File: src/rtl/ou_pkg.sv
// ou_pkg: shared state, glyph codes and helpers for the output-unit display sequencer
package ou_pkg;
  typedef enum logic [1:0] {IDLE, CONV, SHOW} state_t;
  typedef enum logic [2:0] {G_DIGIT, G_BLANK, G_MINUS, G_E, G_R} glyph_t;
  localparam int NUM_POS = 6;
  localparam logic [6:0] SEG_0 = 7'h40;
  localparam logic [6:0] SEG_1 = 7'h79;
  localparam logic [6:0] SEG_2 = 7'h24;
  localparam logic [6:0] SEG_3 = 7'h30;
  localparam logic [6:0] SEG_4 = 7'h19;
  localparam logic [6:0] SEG_5 = 7'h12;
  localparam logic [6:0] SEG_6 = 7'h02;
  localparam logic [6:0] SEG_7 = 7'h78;
  localparam logic [6:0] SEG_8 = 7'h00;
  localparam logic [6:0] SEG_9 = 7'h10;
  localparam logic [6:0] SEG_BLANK = 7'h7F;
  localparam logic [6:0] SEG_MINUS = 7'h3F;
  localparam logic [6:0] SEG_E = 7'h06;
  localparam logic [6:0] SEG_R = 7'h2F;
  function automatic logic [3:0] add3(input logic [3:0] d);
    return d >= 4'd5 ? d + 4'd3 : d;
  endfunction
endpackage

File: src/rtl/seg7_decode.sv
// seg7_decode: maps a BCD digit or a special glyph to active-low {g,f,e,d,c,b,a}
module seg7_decode
  import ou_pkg::*;
(
  input  logic [3:0] digit,
  input  glyph_t     sel,
  output logic [6:0] seg
);
  logic [6:0] dseg;
  // digit table, then glyph override
  always_comb begin
    case (digit)
      4'd0: dseg = SEG_0;
      4'd1: dseg = SEG_1;
      4'd2: dseg = SEG_2;
      4'd3: dseg = SEG_3;
      4'd4: dseg = SEG_4;
      4'd5: dseg = SEG_5;
      4'd6: dseg = SEG_6;
      4'd7: dseg = SEG_7;
      4'd8: dseg = SEG_8;
      4'd9: dseg = SEG_9;
      default: dseg = SEG_BLANK;
    endcase
    seg = sel == G_DIGIT ? dseg : sel == G_MINUS ? SEG_MINUS : sel == G_E ? SEG_E :
          sel == G_R ? SEG_R : SEG_BLANK;
  end
endmodule

File: src/rtl/bcd_display_sequencer.sv
// bcd_display_sequencer: double-dabble BCD conversion with a double-buffered 6-digit scan; option LEADING_ZERO_BLANK_EN
module bcd_display_sequencer
  import ou_pkg::*;
#(
  parameter int SCAN_DIV = 50000
) (
  input  logic        clk,
  input  logic        rst,
  input  logic        result_valid,
  input  logic [15:0] result,
  input  logic        result_neg,
  input  logic        result_err,
  output logic        ready,
  output logic        busy,
  output logic [5:0]  an,
  output logic [6:0]  seg
);
  localparam int CW = $clog2(SCAN_DIV);
  state_t state, state_n;
  logic [15:0] bin;
  logic [19:0] bcd, adj, bcd_step, buf_bcd, buf_bcd_n;
  logic [3:0] cnt, nib;
  logic neg_q, err_q, buf_neg, buf_err, buf_vld, buf_neg_n, buf_err_n, buf_vld_n;
  logic [CW-1:0] scnt;
  logic [2:0] idx, idx_n;
  logic take, done, tick, lz;
  glyph_t sel;
  logic [6:0] seg_n;
  assign take = result_valid && ready;
  assign done = state == CONV && cnt == 4'd15;
  assign tick = scnt == CW'(SCAN_DIV - 1);
  assign idx_n = tick ? (idx == 3'(NUM_POS - 1) ? 3'd0 : idx + 3'd1) : idx;
  // state register
  always_ff @(posedge clk or posedge rst)
    if (rst) state <= IDLE;
    else state <= state_n;
  // next state: capture starts a conversion, the 16th step ends it
  always_comb state_n = take ? CONV : done ? SHOW : state;
  // handshake outputs
  always_comb begin
    ready = state != CONV;
    busy = state == CONV;
  end
  // one double-dabble step: add 3 to large nibbles, then shift the combined register
  always_comb begin
    adj = '0;
    for (int i = 0; i < 5; i++) adj[4*i +: 4] = add3(bcd[4*i +: 4]);
    bcd_step = {adj[18:0], bin[15]};
  end
  // conversion datapath: load on capture, shift while converting
  always_ff @(posedge clk or posedge rst)
    if (rst) begin
      bin <= '0;
      bcd <= '0;
      cnt <= '0;
      neg_q <= 1'b0;
      err_q <= 1'b0;
    end else if (take) begin
      bin <= result;
      bcd <= '0;
      cnt <= '0;
      neg_q <= result_neg;
      err_q <= result_err;
    end else if (state == CONV) begin
      bin <= {bin[14:0], 1'b0};
      bcd <= bcd_step;
      cnt <= cnt + 4'd1;
    end
  // display buffer only changes when a conversion completes, so the old value stays up during CONV
  always_comb begin
    buf_bcd_n = done ? bcd_step : buf_bcd;
    buf_neg_n = done ? neg_q : buf_neg;
    buf_err_n = done ? err_q : buf_err;
    buf_vld_n = done | buf_vld;
  end
  // display buffer register
  always_ff @(posedge clk or posedge rst)
    if (rst) begin
      buf_bcd <= '0;
      buf_neg <= 1'b0;
      buf_err <= 1'b0;
      buf_vld <= 1'b0;
    end else begin
      buf_bcd <= buf_bcd_n;
      buf_neg <= buf_neg_n;
      buf_err <= buf_err_n;
      buf_vld <= buf_vld_n;
    end
`ifdef LEADING_ZERO_BLANK_EN
  assign lz = idx_n != 3'd0 && (buf_bcd_n >> {idx_n, 2'b00}) == 20'd0;
`else
  assign lz = 1'b0;
`endif
  // glyph selection for the position about to be driven, from the buffer as it will be
  always_comb begin
    nib = 4'(buf_bcd_n >> {idx_n, 2'b00});
    sel = !buf_vld_n ? G_BLANK :
          idx_n == 3'(NUM_POS - 1) ? (buf_neg_n && !buf_err_n ? G_MINUS : G_BLANK) :
          buf_err_n ? (idx_n == 3'd2 ? G_E : idx_n < 3'd2 ? G_R : G_BLANK) :
          lz ? G_BLANK : G_DIGIT;
  end
  seg7_decode u_dec (.digit(nib), .sel(sel), .seg(seg_n));
  // scan counter, index and registered an/seg so both change on the same edge
  always_ff @(posedge clk or posedge rst)
    if (rst) begin
      scnt <= '0;
      idx <= '0;
      an <= 6'h3F;
      seg <= SEG_BLANK;
    end else begin
      scnt <= tick ? '0 : scnt + CW'(1);
      idx <= idx_n;
      an <= ~(6'd1 << idx_n);
      seg <= seg_n;
    end
endmodule
File: config.mk
export PLATFORM = ihp-sg13g2
export DESIGN_NAME = bcd_display_sequencer
export DESIGN_NICKNAME = d
export VERILOG_FILES = /design/src/rtl/ou_pkg.sv /design/src/rtl/seg7_decode.sv /design/src/rtl/bcd_display_sequencer.sv
export SDC_FILE = /design/constraint.sdc
export NUM_CORES = 1
export LEC_CHECK = 0
export BUFFER_PORTS_ARGS = -buffer_cell sg13g2_buf_1
export CAP_MARGIN = 10
export CELL_PAD_IN_SITES_DETAIL_PLACEMENT = 2
export CELL_PAD_IN_SITES_GLOBAL_PLACEMENT = 2
export CORE_ASPECT_RATIO = 0.6
export CORE_MARGIN = 20
export CORE_UTILIZATION = 33
export CTS_CLUSTER_DIAMETER = 40
export DETAILED_ROUTE_END_ITERATION = 10
export GPL_TIMING_DRIVEN = 0
export PLACE_DENSITY = 0.75
export SLEW_MARGIN = 10
export SYNTH_ARGS = -nofsm -noshare
export SYNTH_HDL_FRONTEND = slang
export SYNTH_SLANG_ARGS = --single-unit
File: constraint.sdc
create_clock -name clk -period 3.15 [get_ports clk]
set_input_delay 0.4725 -clock clk [delete_from_list [all_inputs] [get_ports clk]]
set_output_delay 0.4725 -clock clk [all_outputs]
set_load 0.05 [all_outputs]
==> summary.txt, run 1 <==
Clocking
  • CTS tree: built
  • Setup Fix Bufs, Post-CTS: 0
  • CTS max path bufs: 2
  • Reg clk slew, reported paths: 0.03 ns
  • Clk sink count: 99
  • CTS Buf Count: 17
  • H-tree Lvls: 4
  • Root Driver: buf_8
  • Hold buffers post-CTS: 0
  • Clk Latency, worst-skew pair: 0.30 ns

Pwr
  • Worst IR drop on VDD: 13.40 mV
  • Leakage: 1137 nW
  • Psw: 1.430 mW
  • Logic pwr share: 28.8%
  • Proportion of power drawn by the clock network: 23.5%
  • Pwr per Cell Area: 445.8 nW/um2
  • Internal power: 3.616 mW
  • Reg power frac: 47.8%
  • Net Sw Frac: 28.33%

STA
  • Worst-margin pin slew: 0.4182 ns
  • Clock Skews: 0.009407 ns
  • Slew margin rel.: 83.32%
  • Slew Limit Fails: 0
  • Fin crit share: 90.68%
  • RSZ-0062 raised after global routing: false
  • Max-fanout violation count: 1
  • Fmax: 350.1 MHz
  • Final setup vio count: 0
  • Post-layout min period: 2.856 ns
  • Min Hold Slack: 0.2844 ns
  • Fin worst setup slack: 0.2936 ns
  • Fin. Hold Viols: 0

Logic synthesis
  • Largest family of logic cells by synthesized area: simple AND/OR/NAND/NOR gates
  • Distinct cells, synth: 38
  • Synth Flop Type: dfrbpq_1
  • Syn Inst Count: 594
  • Sequential share of the synthesized area: 48.82%
  • Simple-gate share of the synthesized area: 19.78%
  • Post-synthesis compound-gate area fraction: 13.58%
  • Xor/xnor cell area share of the yosys netlist: 3.361%
  • Synthesized net count: 615
  • Synth Register Bits: 99
  • Mux contribution to synthesized area: 7.087%
  • Syn_area_per_cell: 16.72 um2
  • Synthesis warning total: 1
  • Cell area after synthesis: 9934 um2

GRT
  • Largest net degree at the start of global routing: 17
  • Gr usage total: 7.115%
  • Initial antenna violation count: 0
  • Vias in the first global route: 5077
  • Global route total overflow: 0
  • First-pass GRT wire length: 37430 um

Detailed routing
  • DR pass1 iterations: 4
  • DRT Wirelength: 24310 um
  • Final ANT Viol Nets: 0
  • WL Metal2: 11590 um
  • Via count: 4493
  • Avg WL per Cell: 34.62 um
  • Routed wl Metal4: 223 um
  • DRC: 0
  • WL Metal3: 12500 um
  • Via density: 6.400
  • 1st-iter DRT viols: 187

Placed design
  • Final Wtd Congestion: 0.4648
  • Placed Area: 10500 um2
  • Setup WS pre-CTS: 0.2368 ns
  • DP Wirelength: 19410 um
  • IO buf count: 35

Run
  • Max Cap Viol: 0

Die
  • # Taps: 0
  • CORE AREA: 28750 um2
  • # IOs: 36
  • Die Ht: 174.4 um
  • FP Rows: 34
  • Die area: 46040 um2
  • Die width: 264.0 um
  • Initial Utilization: 34.56%

Setup path
  • Cell at the slowest stage of the critical path: a221oi_1
  • Most Frequent Cell on Critical Path: a221oi_1
  • Critical path's largest stage delay: 0.31 ns
  • CP Max Fanout: 8
  • Critical path endpoint category: register
  • Critical Path AT: 3.01 ns
  • Cells along the critical path: nand3_1 > buf_2 > nor2_1 > buf_4 > buf_1 > buf_4 > buf_1 > mux4_1 > a221oi_1 > a21o_1 > a221oi_1 > buf_8 > buf_1 > a221oi_1 > o21ai_1 > a221oi_1
  • Type of the worst setup path: reg2reg
  • WP data required: 3.31 ns
  • Startpoint types: register

Final layout
  • Commonest non-fill, non-tap cell in the layout: buf_1
  • Share of layout cells above drive strength 1: 7.692%
  • Final core utilization: 39.38%
  • Post-layout net count: 712
  • Area Growth Syn to Fin: 13.97%
  • Fin area: 11320 um2
  • Diode count: 0
  • Most frequent cells in the layout: buf_1, dfrbpq_1, o21ai_1, nand2_1, inv_1

Run status
  • Outcome: complete, but fails checks
  • Failing checks: max-fanout violations

Min path
  • HP Class: reg2reg
cells in the mapped netlist, types with 16 or more instances:
master    number  share of area [%]
o21ai_1       64                5.8
mux2_1        27                4.9
a21oi_1       31                2.8
buf_1         25                1.8
dfrbpq_1      99                 49
nor2_1        41                3.0
nand2b_1      17                1.6
nand2_1       56                4.1
a22oi_1       16                1.7
inv_1         36                2.0
xnor2_1       16                2.3
nor2b_1       29                2.6
metal layers:
| layer | part of all wire, % | up-vias | global-route usage (%) |
|---|---|---|---|
| Metal1 | - | 2318 | - |
| Metal2 | 48 | 2119 | 15.31 |
| Metal3 | 51 | 56 | 13.29 |
| Metal4 | 0.92 | 0 | 0 |
| Metal5 | 0 | - | 0 |
flip-flops by register name, indices dropped and copies added, names as in the netlist:
register and flops:
an 6, bcd 20, bin 16, buf_bcd 20
buf_err 1, buf_neg 1, buf_vld 1, cnt 4
err_q 1, idx 3, neg_q 1, scnt 16
seg 7, state 2
area by class of cell:
type / instances / area [um2]
inverter: 37 / 203.2
timing repair buffer: 78 / 567.9
sequential: 99 / 4850
buffer: 46 / 528.0
fill: 1897 / 17430
clock inverter: 13 / 70.76
clock buffer: 17 / 749.3
multi-input combinational: 412 / 4353
cells by family (layout without fill, tap and decap cells):
group                  count (synthesis)  count (layout)
AND/OR/NAND/NOR                      220             220
AO/OA/AOI/OAI                        134             134
flip-flops                            99              99
buffers and inverters                 83             191
multiplexers                          35              35
XOR/XNOR                              23              23
critical path: cells and delay by family, from the launching register on:
family | cells | cell delay [ns]
compound gates | 6 | 1.02
flops | 1 | 0.22
buf+inv | 7 | 1.07
mux | 1 | 0.19
simple gates | 2 | 0.17
path summary, 6_finish.rpt:
path / cells past startpoint / from / to / slack, ns
min in group asynchronous: 3 / rst / scnt[2] / 0.61
max in group asynchronous: 6 / rst / scnt[8] / 1.68
hold reg to reg: 2 / bin[9] / bin[10] / 0.28
hold / removal: 2 / bin[9] / bin[10] / 0.28
setup reg to reg: 16 / cnt[0] / seg[3] / 0.29
setup / recovery: 16 / cnt[0] / seg[3] / 0.29
power groups by stage:
stage	combinational, mW	sequential [mW]	clock [mW]
global route	1.60	2.44	1.25
floorplan	1.03	2.38	0
detailed placement	1.45	2.43	0
CTS	1.46	2.41	1.21
global placement	1.32	2.42	0
finish	1.45	2.41	1.18
metrics by stage:
| step | instances | setup TNS (ns) | total power [mW] |
|---|---|---|---|
| floorplan | 594 | 0 | 3.413 |
| global placement | 629 | -0.1867 | 3.737 |
| detailed placement | 672 | 0 | 3.877 |
| CTS | 702 | 0 | 5.080 |
| global route | 702 | 0 | 5.292 |
| finish | 702 | 0 | 5.047 |
what timing repair did:
| action | 4_1_cts | 5_1_grt |
|---|---|---|
| hold endpoints to repair | 0 | 0 |
| gates resized for setup | 0 | 1 |
| endpoints found under the setup margin | 0 | 1 |
(Power assumes the default switching activity.)
==> run 2, diff against run 1 <==
Settings changed: CORE_UTILIZATION 33 to 41, PLACE_DENSITY 0.75 to 0.89.
==> run 2 against run 1 <==
Net effect: the flow still finishes with violations (max-fanout violations); clock-buffer cell count unchanged; via count up 3.6%; sequential share of layout area about the same; worst hold slack better by 0.0010 ns; critical path type unchanged; critical endpoint unchanged; largest power group unchanged.
==> summary.txt, run 2 (synthesized netlist as in run 1, its figures left out) <==
Clocking
  • Clk sink count: 99 (unchanged)
  • Hold buffers post-CTS: 0 (unchanged)
  • Setup Fix Bufs, Post-CTS: 0 (unchanged)
  • Reg clk slew, reported paths: 0.03 ns (about the same)
  • H-tree Lvls: 4 (unchanged)
  • CTS tree: built
  • Clk Latency, worst-skew pair: 0.30 ns (about the same)
  • CTS max path bufs: 2 (unchanged)
  • CTS Buf Count: 17 (unchanged)
  • Cts repair resizes: 0 (unchanged)
  • Root Driver: buf_8

Run status
  • Failing checks: max-fanout violations
  • Outcome: complete, but fails checks

Die
  • # IOs: 36 (unchanged)
  • Die area: 38690 um2 (-16%)
  • Die Ht: 160.6 um (-7.9%)
  • Die width: 241.0 um (-8.7%)
  • Initial Utilization: 42.25% (+7.7 points)
  • CORE AREA: 23510 um2 (-18%)
  • # Taps: 0 (unchanged)
  • FP Rows: 31 (-8.8%)

Placed design
  • Placed Area: 10500 um2 (unchanged)
  • Final Wtd Congestion: 0.4996 (+7.5%)
  • DP Wirelength: 18680 um (-3.8%)
  • IO buf count: 35 (unchanged)
  • DP Cell Count: 672 (unchanged)
  • Setup WS pre-CTS: 0.3463 ns (+0.1095 ns)

Final layout
  • Largest registers: bcd: 20 flops, buf_bcd: 20 flops
  • Seq. cell area: 4850 um2 (unchanged)
  • Fin area: 11320 um2 (about the same)
  • Post-layout net count: 712 (unchanged)
  • Commonest non-fill, non-tap cell in the layout: buf_1
  • Filler cells: 1474 (-22%)
  • Final instance count without filler cells: 702 (unchanged)
  • Diode count: 0 (unchanged)
  • Most frequent cells in the layout: buf_1, dfrbpq_1, o21ai_1, nand2_1, inv_1
  • Share of layout cells above drive strength 1: 7.550% (-0.14 points)
  • Area Growth Syn to Fin: 13.95% (about the same)
  • Area occupied by multi-input gates: 4353 um2 (unchanged)

Detailed routing
  • DRT Wirelength: 23920 um (-1.6%)
  • 1st-iter DRT viols: 259 (+39%)
  • DR pass1 iterations: 4 (unchanged)
  • Avg WL per Cell: 34.07 um (-1.6%)
  • Via density: 6.632 (+3.6%)
  • Via count: 4656 (+3.6%)
  • DRC: 0 (unchanged)
  • Final ANT Viol Nets: 0 (unchanged)

STA
  • Final setup vio count: 0 (unchanged)
  • Fin crit share: 88.69% (-2.0 points)
  • Slew Limit Fails: 0 (unchanged)
  • Clock Skews: 0.009297 ns (-0.0001093 ns)
  • RSZ-0062 raised after global routing: false
  • Fin. Hold Viols: 0 (unchanged)
  • Fmax: 358.0 MHz (+2.2%)
  • Fin worst setup slack: 0.3564 ns (+0.06280 ns)
  • Max-fanout violation count: 1 (unchanged)
  • Setup_tns: 0 ns (unchanged)
  • Worst-margin pin slew: 0.3848 ns (-0.03340 ns)
  • Post-layout min period: 2.794 ns (-0.06280 ns)
  • Slew margin rel.: 84.65% (+1.3 points)

Setup path
  • WP data required: 3.31 ns (about the same)
  • Startpoint types: register
  • Critical path's largest stage delay: 0.29 ns (-0.02 ns)
  • Critical Path AT: 2.95 ns (-0.06 ns)
  • CP Max Fanout: 8 (unchanged)
  • Type of the worst setup path: reg2reg
  • Cells along the critical path: nand3_1 > buf_2 > nor2_1 > buf_4 > buf_1 > buf_2 > buf_1 > mux2_1 > o21ai_1 > a221oi_1 > buf_8 > buf_1 > a221oi_1 > o21ai_1 > a221oi_1
  • Critical path endpoint category: register
  • Cell at the slowest stage of the critical path: mux2_1

GRT
  • Largest net degree at the start of global routing: 17 (unchanged)
  • Gr usage total: 8.442% (+1.3 points)
  • Global route total overflow: 0 (unchanged)
  • Initial antenna violation count: 0 (unchanged)
  • Vias in the first global route: 5239 (+3.2%)
  • First-pass GRT wire length: 37630 um (+0.52%)

Run
  • Max Cap Viol: 0 (unchanged)

Pwr
  • Pwr per Cell Area: 445.1 nW/um2 (-0.15%)
  • Worst IR drop on VDD: 7.840 mV (-41%)
  • Total power draw: 5.038 mW (-0.17%)
  • Leakage: 818.7 nW (-28%)

Min path
  • HP Class: reg2reg
## run 2: metrics by stage
| step | utilization (%) | hold slack [ns] |
|---|---|---|
| global route | 48.15 | 0.3046 |
| floorplan | - | 0.2605 |
| CTS | 48.15 | 0.2896 |
| detailed placement | 44.66 | 0.2753 |
| finish | 48.15 | 0.2854 |
| global placement | 43.33 | 0.2631 |
## run 2: cell type report
cell class              instances  share of cell area, %
flip-flops and latches         99                  42.84
multi-input cells             412                  38.45
clock buffers                  17                  6.620
repair buffers                 78                  5.001
plain buffers                  46                  4.664
inverters                      37                  1.795
clock inverters                13                 0.6251
## run 2: worst paths after layout
kind,from,end,slack (ns),cells after the start
max,cnt[0],seg[3],0.36,15
min,bin[10],bin[11],0.29,2
max reg2reg,cnt[0],seg[3],0.36,15
min reg2reg,bin[10],bin[11],0.29,2
max in group asynchronous,rst,bcd[3],1.74,6
min in group asynchronous,rst,seg[4],0.52,3
## run 2: layer usage
| metal | global-route usage [%] | up-vias | wire [um] |
|---|---|---|---|
| Metal2 | 19.33 | 2243 | 11940 |
| Metal3 | 14.61 | 79 | 11450 |
| Metal5 | 0 | - | 12 |
| Metal4 | 0.3510 | 4 | 516 |
| Metal1 | - | 2330 | - |
## run 2: power by group
group / switching, mW / total (mW) / internal (mW)
sequential: 0.148 / 2.41 / 2.26
clock: 0.402 / 1.18 / 0.773
combinational: 0.873 / 1.45 / 0.581
## run 2: worst max-delay path, delay by kind of cell (launching register included)
family                 cells  cell delay (ns)
DFF                        1             0.22
and+or+nand+nor            2             0.18
AOI/OAI and AO/OA          5             0.82
muxes                      1             0.29
buffers and inverters      7             1.13
